$ cat config.mk
export PLATFORM = ihp-sg13g2
export DESIGN_NAME = bist_misr_controller
export DESIGN_NICKNAME = d
export VERILOG_FILES = /design/src/rtl/bist_pkg.sv /design/src/rtl/bist_lfsr.sv /design/src/rtl/bist_misr_controller.sv
export SDC_FILE = /design/constraint.sdc
export NUM_CORES = 1
export LEC_CHECK = 0
export ABC_AREA = 1
export BUFFER_PORTS_ARGS = -buffer_cell sg13g2_buf_2
export CAP_MARGIN = 40
export CELL_PAD_IN_SITES_DETAIL_PLACEMENT = 2
export CELL_PAD_IN_SITES_GLOBAL_PLACEMENT = 2
export CORE_ASPECT_RATIO = 1.75
export CORE_UTILIZATION = 25
export DETAILED_ROUTE_END_ITERATION = 10
export GPL_TIMING_DRIVEN = 0
export PLACE_DENSITY = 0.58
export SYNTH_ARGS = -nofsm -noshare
export SYNTH_HDL_FRONTEND = slang
export SYNTH_HIERARCHICAL = 1
export SYNTH_SLANG_ARGS = --single-unit
export TNS_END_PERCENT = 20
$ cat constraint.sdc
create_clock -name clk -period 2.65 [get_ports clk]
set_clock_uncertainty 0.2 [all_clocks]
set_input_delay 0.265 -clock clk [delete_from_list [all_inputs] [get_ports clk]]
set_output_delay 0.265 -clock clk [all_outputs]
set_load 0.005 [all_outputs]
$ cat src/rtl/bist_pkg.sv
// Shared types and defaults for the ALU BIST engine.
// Optional per-vector compare is enabled by defining BIST_VECTOR_CMP_EN.
package bist_pkg;

  typedef enum logic [1:0] {
    S_IDLE  = 2'd0,
    S_RUN   = 2'd1,
    S_DRAIN = 2'd2,
    S_DONE  = 2'd3
  } bist_state_e;

  // Response word and MISR are one bit wider than the operands (carry).
  function automatic int unsigned resp_width(input int unsigned width);
    return width + 1;
  endfunction

  localparam logic [7:0]  DEF_LFSR_POLY = 8'hB8;
  localparam logic [8:0]  DEF_MISR_POLY = 9'h11D;
  localparam logic [7:0]  DEF_SEED_A    = 8'h01;
  localparam logic [7:0]  DEF_SEED_B    = 8'h5A;
  localparam int unsigned IDX_W         = 16;

endpackage

$ cat src/rtl/bist_lfsr.sv
// Fibonacci-style operand LFSR with seed load; a zero seed is replaced by 1
// so the register can never lock up in the all-zero state.
module bist_lfsr #(
  parameter int unsigned       WIDTH = 8,
  parameter logic [WIDTH-1:0]  POLY  = 8'hB8,
  parameter logic [WIDTH-1:0]  SEED  = 8'h01
) (
  input  logic             i_clk,
  input  logic             i_reset,
  input  logic             i_load,
  input  logic             i_advance,
  output logic [WIDTH-1:0] o_q
);

  localparam logic [WIDTH-1:0] SEED_EFF = (SEED == '0) ? WIDTH'(1) : SEED;

  logic [WIDTH-1:0] r_q;

  always_ff @(posedge i_clk) begin
    if (i_reset || i_load) begin
      r_q <= SEED_EFF;
    end else if (i_advance) begin
      r_q <= {r_q[WIDTH-2:0], ^(r_q & POLY)};
    end
  end

  assign o_q = r_q;

endmodule

$ cat src/rtl/bist_misr_controller.sv
// ALU self-test master: LFSR operands, cycling opcode, MISR compaction and
// golden-signature check. Define BIST_VECTOR_CMP_EN for per-vector compare.
module bist_misr_controller
  import bist_pkg::*;
#(
  parameter int unsigned       WIDTH        = 8,
  parameter int unsigned       SEL_W        = 4,
  parameter int unsigned       NUM_PATTERNS = 256,
  parameter int unsigned       DUT_LAT      = 0,
  parameter logic [WIDTH-1:0]  LFSR_POLY    = DEF_LFSR_POLY,
  parameter logic [WIDTH-1:0]  SEED_A       = DEF_SEED_A,
  parameter logic [WIDTH-1:0]  SEED_B       = DEF_SEED_B,
  parameter logic [WIDTH:0]    MISR_POLY    = DEF_MISR_POLY,
  parameter logic [WIDTH:0]    GOLDEN_SIG   = '0
) (
  input  logic             clk,
  input  logic             reset,
  input  logic             start,
  output logic [WIDTH-1:0] a,
  output logic [WIDTH-1:0] b,
  output logic [SEL_W-1:0] alu_sel,
  input  logic [WIDTH-1:0] alu_out,
  input  logic             carry_out,
  output logic             busy,
  output logic             done,
  output logic             pass,
  output logic [WIDTH:0]   signature
`ifdef BIST_VECTOR_CMP_EN
  ,
  input  logic [WIDTH:0]   exp_data,
  output logic             fail_seen,
  output logic [IDX_W-1:0] first_fail_idx
`endif
);

  localparam int unsigned RW    = resp_width(WIDTH);
  localparam int unsigned CNT_W = (NUM_PATTERNS > 1) ? $clog2(NUM_PATTERNS) : 1;

  bist_state_e      r_state;
  logic [SEL_W-1:0] r_sel;
  logic [CNT_W-1:0] r_cnt;
  logic [1:0]       r_drain;
  logic [RW-1:0]    r_sig;
  logic             r_busy;
  logic             r_done;
  logic             r_pass;

  logic             w_launch;
  logic             w_run;
  logic             w_last;
  logic             w_drain_last;
  logic             w_enter_done;
  logic             w_valid;
  logic [RW-1:0]    w_resp;
  logic [RW-1:0]    w_sig_next;
  logic [RW-1:0]    w_sig_final;
  logic             w_pass;

  assign w_run        = (r_state == S_RUN);
  assign w_launch     = start && ((r_state == S_IDLE) || (r_state == S_DONE));
  assign w_last       = w_run && (r_cnt == CNT_W'(NUM_PATTERNS - 1));
  assign w_drain_last = (r_state == S_DRAIN) && (r_drain == 2'(DUT_LAT - 1));
  assign w_enter_done = (w_last && (DUT_LAT == 0)) || w_drain_last;

  bist_lfsr #(.WIDTH(WIDTH), .POLY(LFSR_POLY), .SEED(SEED_A)) u_lfsr_a (
    .i_clk    (clk),
    .i_reset  (reset),
    .i_load   (w_launch),
    .i_advance(w_run),
    .o_q      (a)
  );

  bist_lfsr #(.WIDTH(WIDTH), .POLY(LFSR_POLY), .SEED(SEED_B)) u_lfsr_b (
    .i_clk    (clk),
    .i_reset  (reset),
    .i_load   (w_launch),
    .i_advance(w_run),
    .o_q      (b)
  );

  // Marks the cycles in which alu_out/carry_out belong to a presented vector.
  generate
    if (DUT_LAT == 0) begin : g_valid_now
      assign w_valid = w_run;
    end else begin : g_valid_pipe
      logic [DUT_LAT-1:0] r_vpipe;
      always_ff @(posedge clk) begin
        if (reset) begin
          r_vpipe <= '0;
        end else begin
          r_vpipe <= DUT_LAT'({r_vpipe, w_run});
        end
      end
      assign w_valid = r_vpipe[DUT_LAT-1];
    end
  endgenerate

  assign w_resp      = {alu_out, carry_out};
  assign w_sig_next  = {r_sig[RW-2:0], 1'b0} ^ (r_sig[RW-1] ? MISR_POLY : '0) ^ w_resp;
  // Final compaction and DONE entry can share an edge, so judge the next value.
  assign w_sig_final = w_valid ? w_sig_next : r_sig;

`ifdef BIST_VECTOR_CMP_EN
  logic             r_fail_seen;
  logic [IDX_W-1:0] r_first_idx;
  logic [IDX_W-1:0] r_resp_idx;
  logic             w_mis;

  assign w_mis  = w_valid && (w_resp != exp_data);
  assign w_pass = (w_sig_final == GOLDEN_SIG) && !(r_fail_seen || w_mis);

  always_ff @(posedge clk) begin
    if (reset || w_launch) begin
      r_fail_seen <= 1'b0;
      r_first_idx <= '0;
      r_resp_idx  <= '0;
    end else if (w_valid) begin
      r_resp_idx <= r_resp_idx + IDX_W'(1);
      if (w_mis && !r_fail_seen) begin
        r_fail_seen <= 1'b1;
        r_first_idx <= r_resp_idx;
      end
    end
  end

  assign fail_seen      = r_fail_seen;
  assign first_fail_idx = r_first_idx;
`else
  assign w_pass = (w_sig_final == GOLDEN_SIG);
`endif

  always_ff @(posedge clk) begin
    if (reset) begin
      r_state <= S_IDLE;
      r_sel   <= '0;
      r_cnt   <= '0;
      r_drain <= '0;
      r_sig   <= '0;
      r_busy  <= 1'b0;
      r_done  <= 1'b0;
      r_pass  <= 1'b0;
    end else begin
      if (w_valid) begin
        r_sig <= w_sig_next;
      end
      if (w_enter_done) begin
        r_busy <= 1'b0;
        r_done <= 1'b1;
        r_pass <= w_pass;
      end
      case (r_state)
        S_IDLE, S_DONE: begin
          if (start) begin
            r_state <= S_RUN;
            r_sel   <= '0;
            r_cnt   <= '0;
            r_sig   <= '0;
            r_busy  <= 1'b1;
            r_done  <= 1'b0;
            r_pass  <= 1'b0;
          end
        end
        S_RUN: begin
          r_sel <= r_sel + SEL_W'(1);
          r_cnt <= r_cnt + CNT_W'(1);
          if (w_last) begin
            r_drain <= '0;
            r_state <= (DUT_LAT == 0) ? S_DONE : S_DRAIN;
          end
        end
        S_DRAIN: begin
          r_drain <= r_drain + 2'(1);
          if (w_drain_last) begin
            r_state <= S_DONE;
          end
        end
        default: r_state <= S_IDLE;
      endcase
    end
  end

  assign alu_sel   = r_sel;
  assign busy      = r_busy;
  assign done      = r_done;
  assign pass      = r_pass;
  assign signature = r_sig;

endmodule

==> results of run 1 <==
-- where the power goes --
| part | switching, W | internal [W] | total [W] |
|---|---|---|---|
| logic | 0.000155 | 0.000113 | 0.000269 |
| registers | 0.0000384 | 0.000972 | 0.00101 |
| clock network | 0.000176 | 0.000254 | 0.000431 |
-- worst max-delay path: stages (launching register included) --
cell	delay, ns
dfrbpq_1	0.18
inv_2	0.04
nor2_2	0.18
buf_2	0.13
buf_1	0.14
buf_1	0.21
inv_1	0.11
buf_8	0.10
buf_1	0.14
o21ai_1	0.12
a21oi_1	0.05
-- cells in the final DEF, fill, tap and decap left out, types with 4 or more instances in the layout --
cell      count
inv_1        37
tiehi        44
xnor2_1      10
buf_1        10
nand3_1      15
nor2b_1       6
buf_2        44
nor2_2        4
xor2_1        6
dfrbpq_1     44
o21ai_1      21
nor2_1       22
nor3_1        6
inv_2         6
buf_8        11
nand2_1      43
a21oi_1      28
-- flip-flops by register name (all words and copies together), names as in the netlist --
| signal | flops |
|---|---|
| alu_sel | 4 |
| busy | 1 |
| done | 1 |
| pass | 1 |
| r_cnt | 8 |
| r_drain | 2 |
| r_state | 2 |
| signature | 9 |
| u_lfsr_a/o_q | 8 |
| u_lfsr_b/o_q | 8 |
-- synthesized netlist by cell type (2+ instances only) --
master and instances:
nor3_2 2, nand2_2 2, buf_8 2, inv_2 6
inv_1 33, a21oi_2 2, o21ai_1 21, nand3_1 15
nor2_2 4, nor2b_1 6, a21oi_1 28, xor2_1 6
nor2_1 22, nor2b_2 2, dfrbpq_1 44, tiehi 3
nand2b_1 2, nand2_1 43, nor3_1 6, xnor2_1 10
-- how the worst min path moves through the flow --
stage	startpoint	endpoint	slack, ns	depth (start not counted)
2_1_floorplan	r_drain[1]$_SDFFE_PP0P_	r_drain[1]$_SDFFE_PP0P_	0.07	2
3_3_place_gp	r_drain[1]$_SDFFE_PP0P_	r_drain[1]$_SDFFE_PP0P_	0.08	2
3_5_place_dp	r_drain[1]$_SDFFE_PP0P_	r_drain[1]$_SDFFE_PP0P_	0.09	2
4_1_cts	r_drain[1]$_SDFFE_PP0P_	r_drain[1]$_SDFFE_PP0P_	0.1	2
5_1_grt	r_cnt[4]$_SDFFE_PP0P_	r_cnt[4]$_SDFFE_PP0P_	0.12	2
6_report	r_drain[1]$_SDFFE_PP0P_	r_drain[1]$_SDFFE_PP0P_	0.09	2
-- cells by family after synthesis --
logic type,count (synthesis)
compound gates,53
xor+xnor,16
buf+inv,44
flops,44
other cells,3
simple gates,105
-- routing by layer --
layer	global-route usage [%]	vias to the layer above
Metal1	-	1056
Metal4	0.368	0
Metal3	6.87	10
Metal5	0	-
Metal2	13.6	779
-- per-stage QoR --
step	cell area [µm²]	std cells	total power [W]	hold WS, ns	worst slack, ns
final	5070	371	0.00171	0.0936	0.932
after global routing	5070	371	0.00180	0.119	0.692
after CTS	5070	371	0.00174	0.0967	0.850
after detailed placement	4830	358	0.00130	0.0885	0.864
after global placement	4770	349	0.00128	0.0842	1.23
after floorplan	4380	306	0.00118	0.0702	1.48
-- layout make-up --
class / count / area [µm²]
Clock buffer: 9 / 212
Sequential cell: 44 / 2160
Tie cell: 44 / 319
Buffer: 5 / 78.0
Fill cell: 1159 / 10900
Clock inverter: 4 / 21.8
Timing Repair Buffer: 52 / 455
Inverter: 39 / 223
Multi-Input combinational cell: 174 / 1600
==> impl_metrics.tcl, run 1 <==
set metrics [dict create \
    grt_pass1_wl_um 14400 \
    die_y_um 204 \
    yosysWarnings 5 \
    n_tap_cell 0 \
    fin_crit_sh_pct 64.8 \
    viasPerCell 4.97 \
    syn_to_final_growth_pct 24.2 \
    wl_metal3_um 3500 \
    grt_usage_pct 4.99 \
    synthTopCellsByArea "dfrbpq_1 53%, nand2_1 7.6%, a21oi_1 6.2%" \
    status "completed" \
    drc 0 \
    antenna_cells 0 \
    hold_path_class "flip-flop to flip-flop" \
    initial_core_util_pct 25.6 \
    setup-tns-final_ns 0 \
    dieArea_um2 26800 \
    critPathKind "flip-flop to flip-flop" \
    synthCells 265 \
    finalHoldViolCount 0 \
    antenna_found_initial 0 \
    drv_fanout 0 \
    drive_above_1_share_pct 19.9 \
    fmax_mhz 582 \
    startpoint_type "flip-flop" \
    dieWidth_um 132 \
    slew_headroom_pct 91.2 \
    critPathLaunch "r_state[0]$_SDFFE_PP0P_" \
    critPathCapture "u_lfsr_a/o_q[4]$_SDFFE_PP0P_" \
    cts-root-buf "buf_8" \
    grt-ovfl-total 0 \
    dp_hpwl_um 7220 \
    slew_viol_final 0 \
    ys.flop_type "dfrbpq_1" \
    postLayoutCoreUtil_pct 31.7 \
    synth-simple-area-share_pct 21.3 \
    worstReg2RegEnd "u_lfsr_a/o_q[4]$_SDFFE_PP0P_" \
    yosysTopAreaCell "dfrbpq_1" \
    wl_um 8990 \
    cp.arrival_ns 1.56 \
    hold_buffers 0 \
    cts_buffer_depth 2 \
    postCtsSetupBuffers 0 \
    rows 44 \
    vias 1845 \
    wl_per_cell_um 24.2 \
    worst_pin_slew_ns 0.222 \
    required_ns 2.50 \
    cts_tree "done" \
    ios 44 \
    htreeDepth 3 \
    vdd_drop_max_mv 1.45 \
    r2r-start "r_state[0]$_SDFFE_PP0P_" \
    dr_wl_metal4_um 142 \
    place_congestion 0.489 \
    cts_sinks 44 \
    core_um2 16000 \
    drv_cap 0 \
    clkLatencyLatePin_ns 0.18 \
    drtIter0Drc 55 \
    drtAntennaViolNets 0 \
    cp-end-kind "flip-flop" \
    grt_max_degree 9 \
    yosys-mux-area-fraction_pct 0 \
    worstRegToRegCells 10 \
    setup_viol 0 \
    port_buffers 43 \
    synth_top_area_share_pct 52.8 \
    synth_comb_area_leader "simple AND/OR/NAND/NOR gates" \
    power.density_nw_per_um2 337 \
    firstDrtPassIters 4 \
    synthDistinctLibCells 26 \
    synth_compound_area_share_pct 12.2 \
    cts-resized-gates 0 \
    numCtsBuffers 9 \
    synth_seq_cells 44 \
    path_max_fanout 8 \
    finalNetCount 381 \
    reg2reg_slack_ns 0.93 \
    layout_min_cycle_time_ns 1.72 \
    leakage_nw 687 \
    grt_pass1_vias 2056 \
    clkTransAtPathRegs_ns 0.03 \
    syn_area_per_cell_um2 15.4 \
    synth_seq_area_share_pct 52.8 \
    wl_metal2_um 5350 \
    grt_setup_unrepaired "false" \
    routed.top_layer "Metal4" \
    synth_area_um2 4080 \
    synthXorXnorAreaFrac_pct 5.69 \
]
(Power assumes the default switching activity.)
==> run 2: changes to the inputs <==
ABC_AREA = 0   (was 1)
PLACE_DENSITY = 0.57   (was 0.58)
clock period = 1.7 ns   (was 2.65 ns; I/O delays follow)
==> run 2 against run 1 <==
  * Largest power group unchanged
  * Utilization barely moved
  * Cell count fell by 8.6%
  * Sequential power is 45% higher
  * Highest routed layer is now Metal3
  * Global-route usage fell by 0.082 points
  * Area after synthesis is 1.1% lower
==> impl_metrics.tcl, run 2 <==
set metrics [dict create \
    internal-power_w 0.00192 \
    required_ns 1.55 \
    firstDrtPassIters 2 \
    syn_area_per_cell_um2 17.3 \
    synth_area_um2 4040 \
    die_y_um 203 \
    cp.depth 8 \
    grt_setup_unrepaired "false" \
    synthCells 233 \
    numCtsBuffers 9 \
    core_um2 15900 \
    switching_share_pct 17.7 \
    drv_fanout 0 \
    layout_min_cycle_time_ns 1.52 \
    syn_to_final_growth_pct 25.0 \
    largest_reg_flops 9 \
    path_cells "nand2b_1 -> inv_2 -> buf_4 -> buf_4 -> buf_8 -> buf_1 -> nand2b_1 -> nand3_1" \
    clkLatencyLatePin_ns 0.18 \
    hold_path_class "input pin to flip-flop" \
    drtIter0Drc 50 \
    fin_crit_sh_pct 89.4 \
    synth_seq_area_share_pct 53.4 \
    viasPerCell 4.97 \
    port_buffers 43 \
    finalNetCount 349 \
    postLayoutCoreUtil_pct 31.8 \
    wl_um 8610 \
    leakage_nw 687 \
    drv_cap 0 \
    grt_pass1_wl_um 13800 \
    pwr-share-seq_pct 62.3 \
    combPwrFrac_pct 8.4 \
    cts_buffer_depth 2 \
    cp.buffers_inverters 5 \
    power.density_nw_per_um2 463 \
    grt-ovfl-total 0 \
    synthDistinctLibCells 29 \
    multiInputGateArea_um2 1690 \
    worst_pin_slew_ns 0.288 \
    initial_core_util_pct 25.4 \
    finalHoldViolCount 0 \
    final_cell_mix "45 x buf_2, 44 x dfrbpq_1, 44 x tiehi" \
    rows 44 \
    n_fill_cell 1128 \
    drc 0 \
    regArea_um2 2160 \
    ys.flop_type "dfrbpq_1" \
    path_max_fanout 8 \
    grt_usage_pct 4.91 \
    fmax_mhz 658 \
    synth_most_common_cell "dfrbpq_1" \
    crit_family "buffers and inverters" \
    slowest_stage "dfrbpq_1" \
    cp_slowest_stage_delay_ns 0.23 \
    ios 44 \
    htreeDepth 3 \
    dieArea_um2 26600 \
    slew_viol_final 0 \
    dp_worst_setup_slack_ns -0.334 \
    grt_max_degree 9 \
    cp-end-kind "flip-flop" \
    antenna_cells 0 \
    drtAntennaViolNets 0 \
    yosys-top-cells-count "44 x dfrbpq_1, 27 x nand2_1, 27 x nor2_1, 21 x a21oi_1, 19 x xnor2_1" \
    drive_above_1_share_pct 20.4 \
    grt_pass1_vias 1935 \
    synth_seq_cells 44 \
    layout_setup_ws_ns 0.181 \
    cts_tree "done" \
    status "completed" \
    clkPwrFrac_pct 29.3 \
    cts_sinks 44 \
    worstRegToRegCells 8 \
    place_congestion 0.491 \
    final_common_cell "buf_2" \
    yosysTopAreaCell "dfrbpq_1" \
    cp.arrival_ns 1.37 \
    vdd_drop_max_mv 4.65 \
    cts-root-buf "buf_8" \
    setup_viol 0 \
    dp_hpwl_um 6710 \
    wl_per_cell_um 25.4 \
    synth_top_area_share_pct 53.4 \
    dieWidth_um 131 \
    critPathKind "flip-flop to flip-flop" \
    synthTopCellsByArea "dfrbpq_1 53%, xnor2_1 6.8%, nand2_1 4.9%" \
    antenna_found_initial 0 \
    startpoint_type "flip-flop" \
    p_switching_w 0.000415 \
    setup-tns-final_ns 0 \
    yosysWarnings 5 \
    holdPathStages 4 \
    n_tap_cell 0 \
    slew_headroom_pct 88.5 \
    vias 1685 \
    clkTransAtPathRegs_ns 0.03 \
]
-- run 2: worst min-delay path, stage by stage --
cell and delay [ns]:
buf_2 0.06, xnor2_1 0.08, nand2_1 0.05, a21oi_1 0.05
-- run 2: power by group through the flow --
stage / clock network, W / logic (W) / registers (W)
after detailed placement: 0 / 0.000195 / 0.00147
after CTS: 0.000716 / 0.000199 / 0.00146
final: 0.000685 / 0.000196 / 0.00146
after global routing: 0.000753 / 0.000221 / 0.00146
after global placement: 0 / 0.000186 / 0.00147
after floorplan: 0 / 0.000121 / 0.00146
-- run 2: final cells by class --
cell class | count | share of cell area [%]
sequential | 44 | 42.7
multi-input combinational | 168 | 33.4
timing repair buffer | 52 | 9.42
tie | 44 | 6.33
clock buffer | 9 | 4.21
buffer | 8 | 2.23
inverter | 10 | 1.22
clock inverter | 4 | 0.431
-- run 2: worst paths after layout --
check	to	from	slack [ns]
max	u_lfsr_b/o_q[4]$_SDFFE_PP1P_	r_state[1]$_SDFFE_PP0P_	0.18
min	signature[4]$_SDFF_PP0_	alu_out[3]	0.07
max reg2reg	u_lfsr_b/o_q[4]$_SDFFE_PP1P_	r_state[1]$_SDFFE_PP0P_	0.18
min reg2reg	u_lfsr_a/o_q[7]$_SDFFE_PP0P_	u_lfsr_a/o_q[6]$_SDFFE_PP0P_	0.11
-- run 2: layer usage --
metal / share of wire (%) / wire [µm] / track usage (%)
Metal5: 0 / 0 / 0
Metal4: 0 / 0 / 0
Metal3: 39 / 3320 / 6.66
Metal2: 61 / 5290 / 13.9
-- run 2: cell families (layout without fill, tap and decap cells) --
kind of cell	count (synthesis)	after routing	share of synthesized area (%)
buf+inv	18	83	4.23
flops	44	44	53.4
other cells	3	44	0.540
mux	6	6	2.74
compound gates	30	30	6.74
simple gates	104	104	22.3
xor+xnor	28	28	10.1
-- run 2: through the flow --
| stage | power (W) | hold slack [ns] | instances | instance area, µm² |
|---|---|---|---|---|
| 6_report | 0.00234 | 0.0715 | 339 | 5050 |
| 4_1_cts | 0.00237 | 0.0563 | 339 | 5040 |
| 2_1_floorplan | 0.00159 | 0.0227 | 274 | 4330 |
| 3_3_place_gp | 0.00166 | 0.0939 | 317 | 4720 |
| 3_5_place_dp | 0.00167 | 0.0977 | 325 | 4780 |
| 5_1_grt | 0.00244 | 0.0659 | 339 | 5050 |
-- run 2: repair_timing --
action | in CTS | in global routing
endpoints found under the setup margin | 14 | 9
pin swaps | 0 | 0
setup buffers | 1 | 0
resized for setup | 2 | 3
hold buffers | 1 | 0
hold endpoints to repair | 5 | 0
==> run 3: changes to the inputs <==
REMOVE_ABC_BUFFERS = 1   (was unset)
==> run 3 against run 2 <==
  * Sequential power about the same
  * Via count rose by 1.3%
  * Power down 0.88%
  * Cell count decreased by 0.88%
  * Largest power group unchanged
  * Sequential share of layout area is 0.37 points higher
  * Highest routed layer is now Metal4
  * Routed wire length down 1.2%
  * Die area stayed put
==> impl_metrics.tcl, run 3 (synthesis results as in run 2) <==
set metrics [dict create \
    status "completed" \
    drtIter0Drc 44 \
    final_common_cell "buf_2" \
    port_buffers 43 \
    n_tap_cell 0 \
    clkLatencyLatePin_ns 0.18 \
    cts_buffer_depth 2 \
    numCtsBuffers 9 \
    finalNetCount 346 \
    firstDrtPassIters 4 \
    critPathKind "flip-flop to flip-flop" \
    setup_viol 0 \
    layout_min_cycle_time_ns 1.53 \
    syn_to_final_growth_pct 24.0 \
    grt-ovfl-total 0 \
    finalHoldViolCount 0 \
    power.density_nw_per_um2 463 \
    slew_viol_final 0 \
    viasPerCell 5.08 \
    clkPwrFrac_pct 29.0 \
    fmax_mhz 653 \
    die_y_um 203 \
    layout_setup_ws_ns 0.169 \
    p_switching_w 0.000401 \
    postLayoutCoreUtil_pct 31.5 \
    drv_fanout 0 \
    fin_crit_sh_pct 90.1 \
    slew_headroom_pct 87.7 \
    reg2reg_slack_ns 0.17 \
    grt_pass1_vias 1966 \
    drive_above_1_share_pct 20.5 \
    final_cell_mix "47 x buf_2, 44 x dfrbpq_1, 44 x tiehi" \
    antenna_cells 0 \
    cts_sinks 44 \
    cts-root-buf "buf_8" \
    dieWidth_um 131 \
    postCtsSetupBuffers 0 \
    combPwrFrac_pct 8.1 \
    drc 0 \
    largest_reg_flops 9 \
    slowest_stage "dfrbpq_1" \
    holdPathStages 3 \
    core_um2 15900 \
    dp_hpwl_um 6620 \
    cp.arrival_ns 1.38 \
    hold_path_startpoint "reset" \
    dp_cells 321 \
    path_cells "nand2b_1 -> buf_4 -> inv_2 -> buf_4 -> mux2_1 -> nor2_1 -> nand4_1 -> o21ai_1" \
    internal-power_w 0.00192 \
    worstRegToRegCells 8 \
    drv_cap 0 \
    required_ns 1.55 \
    pwr-share-seq_pct 62.8 \
    clkTransAtPathRegs_ns 0.03 \
    vias 1707 \
    initial_core_util_pct 25.4 \
    stdcell_count 336 \
    htreeDepth 3 \
    place_congestion 0.479 \
    cp-end-kind "flip-flop" \
    wl_um 8510 \
    worst_pin_slew_ns 0.309 \
    rows 44 \
    antenna_found_initial 0 \
    grt_usage_pct 4.84 \
    dp_worst_setup_slack_ns -0.101 \
    wl_per_cell_um 25.3 \
    leakage_nw 683 \
    cts_tree "done" \
    vdd_drop_max_mv 3.38 \
    holdPathEnd "u_lfsr_a/o_q[4]$_SDFFE_PP0P_" \
    grt_max_degree 9 \
    path_max_fanout 8 \
    dieArea_um2 26600 \
    hold_path_class "input pin to flip-flop" \
    ios 44 \
    cp_slowest_stage_delay_ns 0.22 \
    switching_share_pct 17.3 \
    worstReg2RegEnd "pass$_SDFF_PP0_" \
    grt_setup_unrepaired "false" \
    cp_common_cell "buf_4" \
    setup-tns-final_ns 0 \
    grt_pass1_wl_um 13800 \
    startpoint_type "flip-flop" \
    r2r-start "r_state[1]$_SDFFE_PP0P_" \
    drtAntennaViolNets 0 \
]
[run 3: changes by cell type in the layout (fill, tap and decap cells not counted), sizes merged]
cell | before | now
dlygate4sd3 | 1 | 2
buf | 68 | 64
[run 3: worst max-delay path: cells and delay by family, from the launching register on]
| kind | cells | cell delay, ns |
|---|---|---|
| DFF | 1 | 0.22 |
| buffers and inverters | 3 | 0.33 |
| AOI/OAI and AO/OA | 1 | 0.11 |
| and+or+nand+nor | 3 | 0.35 |
| muxes | 1 | 0.18 |
[run 3: cell type report]
cell class / instances / area (µm²)
clock buffers: 9 / 212
clock inverters: 4 / 21.8
fillers: 1156 / 10900
inverters: 10 / 58.1
multi-input cells: 168 / 1700
flip-flops and latches: 44 / 2160
tie cells: 44 / 319
repair buffers: 57 / 532
[run 3: per-stage QoR]
step	total power (W)	instance area, µm²	hold slack (ns)
2_1_floorplan	0.00157	4220	0.0227
3_3_place_gp	0.00164	4610	0.0934
3_5_place_dp	0.00166	4700	0.0920
4_1_cts	0.00235	4980	0.0424
5_1_grt	0.00242	5000	0.0710
6_report	0.00232	5000	0.0605
[run 3: worst max-delay path by stage]
| stage | endpoint | start | slack [ns] | depth (start not counted) |
|---|---|---|---|---|
| after global placement | r_cnt[6]$_SDFFE_PP0P_ | r_state[1]$_SDFFE_PP0P_ | -0.44 | 6 |
| final | pass$_SDFF_PP0_ | r_state[1]$_SDFFE_PP0P_ | 0.17 | 8 |
| after detailed placement | pass$_SDFF_PP0_ | r_state[1]$_SDFFE_PP0P_ | -0.10 | 8 |
| after floorplan | r_cnt[6]$_SDFFE_PP0P_ | r_state[1]$_SDFFE_PP0P_ | 0.11 | 6 |
| after CTS | pass$_SDFF_PP0_ | r_state[1]$_SDFFE_PP0P_ | 0.03 | 8 |
| after global routing | pass$_SDFF_PP0_ | r_state[1]$_SDFFE_PP0P_ | 0.02 | 8 |
[run 3: repair_timing]
item,4_1_cts,5_1_grt
hold buffers,2,0
gates resized for setup,5,5
hold endpoints to repair,4,0
endpoints found under the setup margin,18,5
pin swaps,0,1
[run 3: power groups by stage]
stage	sequential (W)	combinational, W	clock, W
final	0.00146	0.000188	0.000673
after floorplan	0.00147	0.000107	0
after global routing	0.00146	0.000216	0.000742
after CTS	0.00146	0.000191	0.000704
after global placement	0.00147	0.000173	0
after detailed placement	0.00147	0.000185	0
[run 3: layer usage]
metal	wire length, µm	global-route usage [%]	vias to the layer above
Metal2	4870	13.1	742
Metal5	0	0	-
Metal4	85	0	0
Metal1	-	-	961
Metal3	3550	7.02	4
